**src/rtl/margin_pkg.sv**
```systemverilog
// Shared types and defaults for the margin batch controller.
package margin_pkg;

  // Batch controller states
  typedef enum logic [1:0] {
    IDLE  = 2'd0,
    RUN   = 2'd1,
    DRAIN = 2'd2,
    DONE  = 2'd3
  } state_e;

  localparam int MARGIN_PIPE_LAT    = 7;
  localparam int MARGIN_DATA_WIDTH  = 16;
  localparam int MARGIN_NUM_SAMPLES = 512;

  // Index width for a batch; a single-sample batch still gets one index bit
  function automatic int idx_width(input int n);
    return (n > 1) ? $clog2(n) : 1;
  endfunction

endpackage

```
**src/rtl/margin_argmin.sv**
```systemverilog
// Running minimum tracker: keeps the smallest margin seen and its sample index.
// Strict less-than compare, so ties keep the earliest index.
module margin_argmin #(
  parameter int DATA_WIDTH = 16,
  parameter int IDX_W      = 9
) (
  input  logic                  clk,
  input  logic                  rst_n,
  input  logic                  init_i,
  input  logic                  upd_vld_i,
  input  logic [DATA_WIDTH-1:0] margin_i,
  input  logic [IDX_W-1:0]      idx_i,
  output logic [DATA_WIDTH-1:0] best_margin_o,
  output logic [IDX_W-1:0]      best_idx_o
);

  logic [DATA_WIDTH-1:0] best_margin_q, best_margin_d;
  logic [IDX_W-1:0]      best_idx_q, best_idx_d;

  // Next best: init wins, otherwise take a strictly smaller valid margin
  always_comb begin
    best_margin_d = best_margin_q;
    best_idx_d    = best_idx_q;
    if (init_i) begin
      best_margin_d = '1;
      best_idx_d    = '0;
    end else if (upd_vld_i && (margin_i < best_margin_q)) begin
      best_margin_d = margin_i;
      best_idx_d    = idx_i;
    end
  end

  // Best registers
  always_ff @(posedge clk or negedge rst_n) begin
    if (!rst_n) begin
      best_margin_q <= '0;
      best_idx_q    <= '0;
    end else begin
      best_margin_q <= best_margin_d;
      best_idx_q    <= best_idx_d;
    end
  end

  assign best_margin_o = best_margin_q;
  assign best_idx_o    = best_idx_q;

endmodule

```
**src/rtl/margin_batch_ctrl.sv**
```systemverilog
// Batch sequencer for the 10-class margin pipeline: accepts NUM_SAMPLES
// vectors, tags them through the pipeline latency and reports the
// minimum-margin sample. Optional MARGIN_THRESH_EN adds a below-threshold
// counter (thresh / below_cnt ports).
module margin_batch_ctrl
  import margin_pkg::*;
#(
  parameter int  DATA_WIDTH  = MARGIN_DATA_WIDTH,
  parameter int  NUM_SAMPLES = MARGIN_NUM_SAMPLES,
  parameter int  PIPE_LAT    = MARGIN_PIPE_LAT,
  localparam int IDX_W       = idx_width(NUM_SAMPLES)
) (
  input  logic                  clk,
  input  logic                  rst_n,
  input  logic                  start,
  input  logic                  in_valid,
  output logic                  in_ready,
  output logic                  pipe_en,
  input  logic [DATA_WIDTH-1:0] pipe_margin,
  output logic                  busy,
  output logic                  res_valid,
  input  logic                  res_ready,
  output logic [IDX_W-1:0]      res_idx,
  output logic [DATA_WIDTH-1:0] res_margin
`ifdef MARGIN_THRESH_EN
  ,
  input  logic [DATA_WIDTH-1:0] thresh,
  output logic [IDX_W:0]        below_cnt
`endif
);

  typedef struct packed {
    logic             vld;
    logic [IDX_W-1:0] idx;
  } tag_t;

  state_e                state_q, state_d;
  logic [IDX_W-1:0]      accept_cnt_q;
  tag_t [PIPE_LAT-1:0]   tag_q;
  tag_t                  tag_in;
  logic                  accept, last_accept, tag_any, batch_init, upd_vld;
  logic [DATA_WIDTH-1:0] best_margin;
  logic [IDX_W-1:0]      best_idx;
  logic [IDX_W-1:0]      res_idx_q;
  logic [DATA_WIDTH-1:0] res_margin_q;

  assign accept      = in_valid & in_ready;
  assign last_accept = accept && (accept_cnt_q == IDX_W'(NUM_SAMPLES - 1));
  assign batch_init  = (state_q == IDLE) && start;
  // Last tag lines up with pipe_margin only while the pipeline advances
  assign upd_vld     = pipe_en & tag_q[PIPE_LAT-1].vld;

  // Any sample still in flight
  always_comb begin
    tag_any = 1'b0;
    for (int i = 0; i < PIPE_LAT; i++) tag_any = tag_any | tag_q[i].vld;
  end

  // Next-state and handshake outputs
  always_comb begin
    state_d  = state_q;
    in_ready = 1'b0;
    pipe_en  = 1'b0;
    unique case (state_q)
      IDLE:  if (start) state_d = RUN;
      RUN: begin
        in_ready = 1'b1;
        pipe_en  = 1'b1;
        if (last_accept) state_d = DRAIN;
      end
      DRAIN: begin
        pipe_en = 1'b1;
        if (!tag_any) state_d = DONE;
      end
      DONE:  if (res_ready) state_d = IDLE;
      default: state_d = IDLE;
    endcase
  end

  // State register
  always_ff @(posedge clk or negedge rst_n) begin
    if (!rst_n) state_q <= IDLE;
    else        state_q <= state_d;
  end

  // Accept counter doubles as the tag index of the next sample
  always_ff @(posedge clk or negedge rst_n) begin
    if (!rst_n)          accept_cnt_q <= '0;
    else if (batch_init) accept_cnt_q <= '0;
    else if (accept)     accept_cnt_q <= accept_cnt_q + IDX_W'(1);
  end

  // Bubbles enter as invalid tags so their margins are never considered
  always_comb begin
    tag_in     = '0;
    tag_in.vld = accept;
    tag_in.idx = accept_cnt_q;
  end

  // Tag shift register mirrors the pipeline: advances only with pipe_en
  always_ff @(posedge clk or negedge rst_n) begin
    if (!rst_n) begin
      tag_q <= '0;
    end else if (pipe_en) begin
      tag_q[0] <= tag_in;
      for (int i = 1; i < PIPE_LAT; i++) tag_q[i] <= tag_q[i-1];
    end
  end

  margin_argmin #(
    .DATA_WIDTH (DATA_WIDTH),
    .IDX_W      (IDX_W)
  ) u_argmin (
    .clk           (clk),
    .rst_n         (rst_n),
    .init_i        (batch_init),
    .upd_vld_i     (upd_vld),
    .margin_i      (pipe_margin),
    .idx_i         (tag_q[PIPE_LAT-1].idx),
    .best_margin_o (best_margin),
    .best_idx_o    (best_idx)
  );

  // Result snapshot on DONE entry so a later start cannot disturb it
  always_ff @(posedge clk or negedge rst_n) begin
    if (!rst_n) begin
      res_idx_q    <= '0;
      res_margin_q <= '0;
    end else if ((state_q == DRAIN) && (state_d == DONE)) begin
      res_idx_q    <= best_idx;
      res_margin_q <= best_margin;
    end
  end

`ifdef MARGIN_THRESH_EN
  logic [IDX_W:0] below_cnt_q;

  // Count valid margins under the threshold alongside the argmin update
  always_ff @(posedge clk or negedge rst_n) begin
    if (!rst_n)                               below_cnt_q <= '0;
    else if (batch_init)                      below_cnt_q <= '0;
    else if (upd_vld && (pipe_margin < thresh)) below_cnt_q <= below_cnt_q + (IDX_W+1)'(1);
  end

  assign below_cnt = below_cnt_q;
`endif

  assign busy       = (state_q != IDLE);
  assign res_valid  = (state_q == DONE);
  assign res_idx    = res_idx_q;
  assign res_margin = res_margin_q;

endmodule
```
**config.mk**
```make
export PLATFORM = ihp-sg13g2
export DESIGN_NAME = margin_batch_ctrl
export DESIGN_NICKNAME = d
export VERILOG_FILES = /design/src/rtl/margin_pkg.sv /design/src/rtl/margin_argmin.sv /design/src/rtl/margin_batch_ctrl.sv
export SDC_FILE = /design/constraint.sdc
export NUM_CORES = 1
export LEC_CHECK = 0
export BUFFER_PORTS_ARGS = -buffer_cell sg13g2_buf_2
export CORE_ASPECT_RATIO = 2
export CORE_MARGIN = 25
export CORE_UTILIZATION = 40
export CTS_CLUSTER_DIAMETER = 100
export DETAILED_ROUTE_END_ITERATION = 8
export HOLD_SLACK_MARGIN = 0.05
export PLACE_DENSITY = 0.57
export SLEW_MARGIN = 20
export SYNTH_ARGS = -nofsm -noshare
export SYNTH_HDL_FRONTEND = slang
export SYNTH_HIERARCHICAL = 1
export SYNTH_SLANG_ARGS = --single-unit
export TNS_END_PERCENT = 20
```
**constraint.sdc**
```tcl
create_clock -name clk -period 4.5 [get_ports clk]
set_clock_uncertainty 0.2 [all_clocks]
set_input_delay 0.45 -clock clk [delete_from_list [all_inputs] [get_ports clk]]
set_output_delay 0.45 -clock clk [all_outputs]
set_load 0.005 [all_outputs]
```
== Word-level counts from Yosys, hierarchy flattened ==
Index checks and enable logic that the tools add are counted.

* Flip-flop bits (word level): 131
* Output and inout port bits: 29
* Word-level logic and storage cells: 57

* $add $sub $neg: 1
* Order comparisons: 1
* Equality and inequality tests: 5
* Multiplexer cells: 13
* Bitwise gates (word level): 8
* Reduce and logical (&&, ||, !) cells: 9

{| class="wikitable"
|+ Operators with widths
! operator !! count
|-
| 9-bit two-way mux || 4
|-
| 16-bit two-way mux || 2
|-
| 16-bit < comparator || 1
|-
| 9-bit by 1-bit adder with 9-bit output (second input constant) || 1
|-
| 9-bit == test (second input constant) || 1
|-
| 2-bit two-way mux || 4
|-
| 2-bit one-hot mux with 4 select lines || 1
|-
| 2-bit == test (second input constant) || 3
|-
| 1-bit bitwise OR || 6
|-
| 2-bit nonzero test || 3
|-
| 1-bit logical AND || 4
|-
| 1-bit AND || 2
|-
| 2-bit by 1-bit == test with 1-bit output (second input constant) || 1
|-
| 2-bit zero test || 1
|-
| 1-bit two-way mux || 2
|-
| 2-bit OR reduction || 1
|}

== Depth between registers and ports, before layout ==
Gate-level depths: netlist of the first run.

* Word-level depth: 10
* Gate-level depth with buffers: 11

== Cells and area by module ==
Netlist of the first run, hierarchy kept.

{| class="wikitable"
|+ By module, submodules not included
! module !! times used !! cells an instance !! area an instance (sq um) !! sequential area each (sq um)
|-
| margin_batch_ctrl || 1 || 274 || 7647.6 || 5192.8
|-
| margin_argmin || 1 || 165 || 2852.2 || 1224.7
|}

== Least setup slack after synthesis of the first run ==
OpenSTA, ideal clock, no wires.

* Kind: register to register
* From: reg state_q[1]
* To: reg u_argmin.best_idx_q[0], in the netlist u_argmin/best_idx_o[0]
* Setup time: 0.122 ns
* Arrival time: 1.306 ns
* Data required time: 4.178 ns
* Slack: 2.872 ns
* Cell stages (with the launch flop): 12
* Path buffers: 5
* Clock period less this slack: 1.628 ns
* Cell sequence: dfrbpq_1 buf_8 xnor2_1 buf_2 buf_2 nor2b_1 and4_1 o21ai_1 a22oi_1 buf_8 buf_16 mux2_1

* Word-level cells in the longest chain between the ends: 6

{| class="wikitable"
|+ RTL lines
! item !! RTL line !! text
|-
| start, declared || margin_batch_ctrl.sv:37 || <nowiki>state_e state_q, state_d;</nowiki>
|-
| start signal, assigned || margin_batch_ctrl.sv:83 || <nowiki>else state_q <= state_d;</nowiki>
|-
| 2-bit == test / 2-bit by 1-bit == test with 1-bit output (equally long branches) || margin_batch_ctrl.sv:64 || <nowiki>unique case (state_q)</nowiki>
|-
| 2-bit OR reduction (no line) (*) || n/a ||
|-
| 1-bit two-way mux (*) || margin_batch_ctrl.sv:64 ||
|-
| 1-bit AND (*) || margin_batch_ctrl.sv:51 || <nowiki>assign upd_vld = pipe_en & tag_q[PIPE_LAT-1].vld;</nowiki>
|-
| named net upd_vld || margin_batch_ctrl.sv:41 || <nowiki>logic accept, last_accept, tag_any, batch_init, upd_vld;</nowiki>
|-
| 1-bit logical AND (*) || margin_argmin.sv:27 || <nowiki>end else if (upd_vld_i && (margin_i < best_margin_q)) begin</nowiki>
|-
| 2-bit nonzero test (no line) (*) || n/a ||
|-
| end signal, assigned || margin_argmin.sv:40 || <nowiki>best_idx_q <= best_idx_d;</nowiki>
|-
| end, declared || margin_argmin.sv:18 || <nowiki>logic [IDX_W-1:0] best_idx_q, best_idx_d;</nowiki>
|}

Mark *: on every way through the listed nets, which the timed path passes. The rest lies on a longest branch.
A chain may end at the register's enable or synchronous reset.

== Worst setup path after layout of the first run ==
* From: reg state_q[0]
* To: reg u_argmin.best_idx_q[6], in the netlist u_argmin/best_idx_o[6]

The elaborated chain is that of the path after synthesis.

==> flow_summary.toml, run 1 <==
[global_routing]
antenna_found_initial = 0
track_usage_pct = 5.10
grt_pass1_wl_um = 26300
grt_max_degree = 17
grt_overflow = 0
grt_pass1_vias = 3880

[detailed_routing]
antenna_left = 0
dr.pass1.iters = 4
wl_per_cell_um = 28.8
num_vias = 3506
viasPerCell = 6.21
drtIter0Drc = 141
drt_wl_total_um = 16300
drc = 0

[final_layout]
multiInputGateArea_mm2 = 0.00365
post_route_cells_drive_above_1_share_pct = 19.3
num_antenna_cells = 0
syn2layout_area_growth_pct = 18.7
finalNetCount = 585
nFillCells = 1453
final_area_mm2 = 0.0125
stdcell_count = 565
register_area_mm2 = 0.00642

[setup_path]
rr_endpoint = "u_argmin/best_idx_o[6]$_DFFE_PN0P_"
worst-path-stages = 8
startpoint_type = "flop"
cp_cell_sequence = "xnor2_1 -> nor2b_1 -> and4_1 -> o21ai_1 -> a22oi_1 -> buf_1 -> buf_1 -> mux2_1"
crit_slowest_cell = "a22oi_1"
reg2regPathDepth = 8
ff2ff_setup_slack_ns = 2.28
crit_buf_inv = 2
worstPathRequired_ns = 4.55
critPathCaptureType = "flop"
path_class = "flop to flop"
slowest_delay_ns = 0.28
rr_startpoint = "state_q[0]$_DFF_PN0_"
crit_fanout = 8
crit_family = "buffers and inverters"
arrival_ns = 2.27
path_common_cell = "buf_1"

[place]
dp.cells = 513
gp_congestion = 0.520
portBuffers = 49
dp_slack_ns = 2.16
place_area_mm2 = 0.0109
hpwlAfterDp_um = 12100

[timing]
max_freq_mhz = 451
min_period_over_period_pct = 49.3
slew_headroom_pct = 85.7
drv_slew = 0
fin_ws_ns = 2.28
setup_violations = 0
setup-tns-final_ns = 0
layout_min_cycle_time_ns = 2.22
worst-slew-pin-transition_ns = 0.358
finalHoldViolations = 0
drv_fanout = 1
rsz0062_at_grt = "no"

[cts]
path_clk_slew_ns = 0.03
cts_hold_buf = 0
cts_sinks = 131
cts-root-buf = "buf_8"
clock_latency_ns = 0.36
cts_resized = 0
clockBufferDepth = 3
htree_levels = 5
cts_buffers = 49
cts_tree = "built"
postCtsSetupBuffers = 0

[floorplanning]
rows = 60
taps = 0
die_area_mm2 = 0.0459
die_x_um = 165
start_util_pct = 40.7
core_area_mm2 = 0.0258
boundaryPins = 50
fp.dieH_um = 279

[power]
p_per_area_mw_per_mm2 = 329
peakVddDrop_mv = 6.71
power.leakage_nw = 922

[synth]
yosysTopAreaCellShare_pct = 61.1
syn_inst = 439
yosys.area.top_type = "dfrbpq_1"
syn-num-nets = 460
yosysSeqAreaShare_pct = 61.1
synth_warnings = 4
synth_cell_types = 31
postSynthAreaPerCell_um2 = 23.9
synthFlopType = "dfrbpq_1"
synth_area_mm2 = 0.0105
synth.ff_latch_count = 131
synthTopCellsByArea = "dfrbpq_1 (61%), mux2_1 (19%), nor2b_1 (2.8%), or2_1 (2.7%), xnor2_1 (1.2%)"

[run]
cap_violations = 0

[min_path]
holdCritStartpoint = "tag_q[3]$_DFFE_PN0P_"
hold_path_end = "tag_q[3]$_DFFE_PN0P_"
hold_depth = 2
min_path_type = "flop to flop"

[run_status]
violations = "max-fanout violations"
status = "finished, violations left"
-- kinds of logic (layout without fill, tap and decap cells) --
family / after synthesis / in the layout / synth area share, %
multiplexers: 117 / 117 / 20.3
AO/OA/AOI/OAI: 18 / 18 / 1.83
AND/OR/NAND/NOR: 121 / 121 / 10.8
XOR/XNOR: 13 / 13 / 1.80
buffers and inverters: 39 / 165 / 4.11
flip-flops: 131 / 131 / 61.1
-- power by group --
part	total (mW)	internal, mW	switching [mW]
combinational	0.470	0.302	0.168
sequential	2.17	2.02	0.144
clock	1.47	1.05	0.417
total	4.11	3.38	0.730
-- synthesized netlist by cell type (4+ instances only) --
library cell	n
a221oi_1	4
nor2b_1	32
buf_1	8
nor4_1	4
o21ai_1	9
xnor2_1	9
buf_2	7
buf_8	5
nand2_1	9
dfrbpq_1	131
xor2_1	4
nor2_1	13
inv_1	16
mux2_2	6
nand2b_1	10
mux2_1	111
a22oi_1	4
or2_1	31
-- worst min-delay path: cells and delay by family (launching register included) --
family / cells / cell delay (ns)
and+or+nand+nor: 1 / 0.04
AOI/OAI and AO/OA: 1 / 0.04
DFF: 1 / 0.18
-- how the worst max path moves through the flow --
| stage | from | endpoint | slack, ns |
|---|---|---|---|
| floorplan | state_q[1]$_DFF_PN0_ | u_argmin/best_idx_o[0]$_DFFE_PN0P_ | 2.87 |
| global placement | pipe_margin[1] | u_argmin/best_idx_o[5]$_DFFE_PN0P_ | 2.20 |
| detailed placement | pipe_margin[1] | u_argmin/best_idx_o[6]$_DFFE_PN0P_ | 2.16 |
| CTS | state_q[0]$_DFF_PN0_ | u_argmin/best_idx_o[6]$_DFFE_PN0P_ | 2.23 |
| global route | state_q[0]$_DFF_PN0_ | u_argmin/best_idx_o[6]$_DFFE_PN0P_ | 2.02 |
| finish | state_q[0]$_DFF_PN0_ | u_argmin/best_idx_o[6]$_DFFE_PN0P_ | 2.28 |
-- routing by layer --
| layer | wire, um | vias to the layer above | global-route usage, % |
|---|---|---|---|
| Metal4 | 80 | 0 | 0 |
| Metal2 | 9500 | 1613 | 13.7 |
| Metal3 | 6670 | 19 | 7.38 |
| Metal5 | 0 | - | 0 |
| Metal1 | - | 1874 | - |
-- stage by stage --
stage | total power, mW | util (%) | hold WS, ns
3_5_place_dp | 2.65 | 42.4 | 0.0820
2_1_floorplan | 2.56 | - | 0.0623
5_1_grt | 4.26 | 48.3 | 0.104
6_report | 4.11 | 48.3 | 0.0869
4_1_cts | 4.13 | 48.3 | 0.0883
3_3_place_gp | 2.64 | 42.4 | 0.0746
-- layout by cell type (no fill, tap or decap), drive strengths merged, types with 7 or more instances in the layout --
master,n
buf,146
dfrbpq,131
inv,19
mux2,117
nand2,9
nand2b,10
nor2,13
nor2b,33
nor4,7
o21ai,9
or2,32
xnor2,9
-- state kept, by name, summed over array words and instances (netlist names) --
name	cells
res_idx	9
state_q	2
tag_q	70
accept_cnt_q	9
u_argmin/best_margin_o	16
res_margin	16
u_argmin/best_idx_o	9
-- final cells by class --
type | count | share of cell area [%]
Timing Repair Buffer | 97 | 6.36
Clock inverter | 3 | 0.131
Sequential cell | 131 | 51.5
Inverter | 16 | 0.698
Clock buffer | 49 | 12.1
Multi-Input combinational cell | 269 | 29.3
No activity file was read; power rests on OpenSTA's default activity.
==> run 2: changes to the inputs <==
==> constraint.sdc (replaced) <==
create_clock -name clk -period 2.26 [get_ports clk]
set_clock_uncertainty 0.2 [all_clocks]
set_input_delay 0.226 -clock clk [delete_from_list [all_inputs] [get_ports clk]]
set_output_delay 0.226 -clock clk [all_outputs]
set_load 0.005 [all_outputs]
==> run 2 against run 1 <==
Against the previous run: the run still ends with max-fanout violations unresolved; critical path depth increased by 2; non-clock buffer count increased by 27; clock-buffer cell count unchanged; cell count increased by 4.8%; sequential share of layout area decreased by 1.5 points; core utilization increased by 1.5 points; flip-flop and latch count unchanged; register-to-register slack got worse by 1.9 ns; setup slack got worse by 1.9 ns; sequential power increased by 99%; routed wire length increased by 0.85%; largest power group unchanged; highest routed layer unchanged.
==> flow_summary.toml, run 2 (synthesis results as in run 1) <==
[cts]
cts-root-buf = "buf_8"
cts_buffers = 49
clockBufferDepth = 3
path_clk_slew_ns = 0.02
cts_tree = "built"
htree_levels = 5
cts_sinks = 131
postCtsSetupBuffers = 0
clock_latency_ns = 0.36

[global_routing]
gr-usage-metal3_pct = 7.58
antenna_found_initial = 0
grt.busiest_layer = "Metal2"
track_usage_pct = 5.11
grt_pass1_wl_um = 26300
use_metal4_pct = 0
grt_max_degree = 17
use_metal2_pct = 13.4
grt_pass1_vias = 3906
grt_overflow = 0

[setup_path]
arrival_ns = 1.87
reg2regPathDepth = 7
crit_fanout = 7
cp-endpoint = "u_argmin/best_margin_o[4]$_DFFE_PN0P_"
path_class = "input pin to flop"
startpoint_type = "input pin"
critPathCaptureType = "flop"
worstPathRequired_ns = 2.30
cp-startpoint = "pipe_margin[1]"
ff2ff_setup_slack_ns = 0.43
rr_startpoint = "state_q[0]$_DFF_PN0_"
rr_endpoint = "tag_q[62]$_DFFE_PN0P_"

[floorplanning]
die_x_um = 165
rows = 60
start_util_pct = 40.7
taps = 0
core_area_mm2 = 0.0258
fp.dieH_um = 279
boundaryPins = 50
die_area_mm2 = 0.0459

[detailed_routing]
viasPerCell = 5.98
antenna_left = 0
drtIter0Drc = 121
wl_per_cell_um = 27.7
drc = 0
dr.pass1.iters = 6
drt_wl_total_um = 16400
num_vias = 3541

[place]
dp_slack_ns = 0.415
portBuffers = 49
gp_congestion = 0.522
hpwlAfterDp_um = 11900

[power]
p_per_area_mw_per_mm2 = 639
p_int_mw = 6.75
pwr-share-clk_pct = 35.6
seqPwrFrac_pct = 52.5
peakVddDrop_mv = 5.25
power.switching_mw = 1.46
p_sw_share_pct = 17.8
power.leakage_nw = 915
comb_power_share_pct = 11.8

[timing]
fin_ws_ns = 0.429
max_freq_mhz = 546
min_period_over_period_pct = 81.0
layout_min_cycle_time_ns = 1.83
drv_slew = 0
finalHoldViolations = 0
worst-slew-pin-transition_ns = 0.287
rsz0062_at_grt = "no"
setup_violations = 0
setup-tns-final_ns = 0
drv_fanout = 1
slew_headroom_pct = 88.5

[final_layout]
syn2layout_area_growth_pct = 22.4
post_route_cells_drive_above_1_share_pct = 19.1
largest_reg_flops = 70
final_common_cell = "dfrbpq_1"
final_cell_mix = "dfrbpq_1 (131), mux2_1 (111), buf_2 (52), buf_1 (52), buf_8 (33)"
num_antenna_cells = 0
finalNetCount = 612
top_register = "tag_q"

[run_status]
status = "finished, violations left"
violations = "max-fanout violations"

[run]
cap_violations = 0

[min_path]
min_path_type = "flop to flop"
run 2: cell count changes in the layout (fill, tap and decap cells not counted):
cell	before	now
buf_4	0	1
buf_1	48	52
dlygate4sd3_1	0	19
buf_2	49	52
run 2: how the worst min path moves through the flow:
stage,from,end,slack [ns],depth (start not counted)
final,tag_q[3]$_DFFE_PN0P_,tag_q[3]$_DFFE_PN0P_,0.08,2
after global routing,start,state_q[0]$_DFF_PN0_,0.1,3
after CTS,start,state_q[0]$_DFF_PN0_,0.09,3
after detailed placement,tag_q[3]$_DFFE_PN0P_,tag_q[3]$_DFFE_PN0P_,0.08,2
after global placement,tag_q[3]$_DFFE_PN0P_,tag_q[3]$_DFFE_PN0P_,0.08,2
after floorplan,tag_q[0]$_DFFE_PN0P_,tag_q[0]$_DFFE_PN0P_,0.06,2
run 2: power by group through the flow:
stage                     Combinational [mW]  Clock (mW)  Sequential, mW
final                                  0.972        2.93            4.31
after global routing                    1.07        3.07            4.38
after CTS                              0.981        2.96            4.33
after detailed placement               0.946           0            4.35
after global placement                 0.934           0            4.34
after floorplan                        0.876           0            4.22
run 2: final cells by class:
cell class / instances / area (um2)
multi-input cells: 269 / 3650
clock buffers: 49 / 1500
inverters: 16 / 87.1
clock inverters: 3 / 16.3
repair buffers: 124 / 1170
flip-flops and latches: 131 / 6420
fillers: 1386 / 13000
run 2: metal layers:
| metal | vias up | routed length (um) |
|---|---|---|
| Metal1 | 1927 | - |
| Metal2 | 1581 | 9430 |
| Metal3 | 33 | 6830 |
| Metal4 | 0 | 131 |
| Metal5 | - | 0 |
run 2: what timing repair did:
action	CTS	global route
hold buffers	19	0
gates resized for setup	0	0
endpoints found under the hold margin	23	0
run 2: worst max-delay path, cell delays in order:
cell,delay [ns]
dlygate4sd3_1,0.37
buf_2,0.09
nand2b_1,0.04
nand3b_1,0.10
a221oi_1,0.23
o21ai_1,0.12
a22oi_1,0.20
buf_2,0.17
buf_4,0.14
mux2_2,0.18
run 2: per-stage QoR:
stage          instances  area (um2)  hold WS [ns]  total power [mW]  utilization [%]
2_1_floorplan        439       10500        0.0623              5.10                -
3_3_place_gp         521       11000        0.0773              5.27             42.7
3_5_place_dp         521       11000        0.0795              5.30             42.7
4_1_cts              592       12800        0.0855              8.28             49.8
5_1_grt              592       12800        0.0980              8.53             49.8
6_report             592       12800        0.0806              8.21             49.8
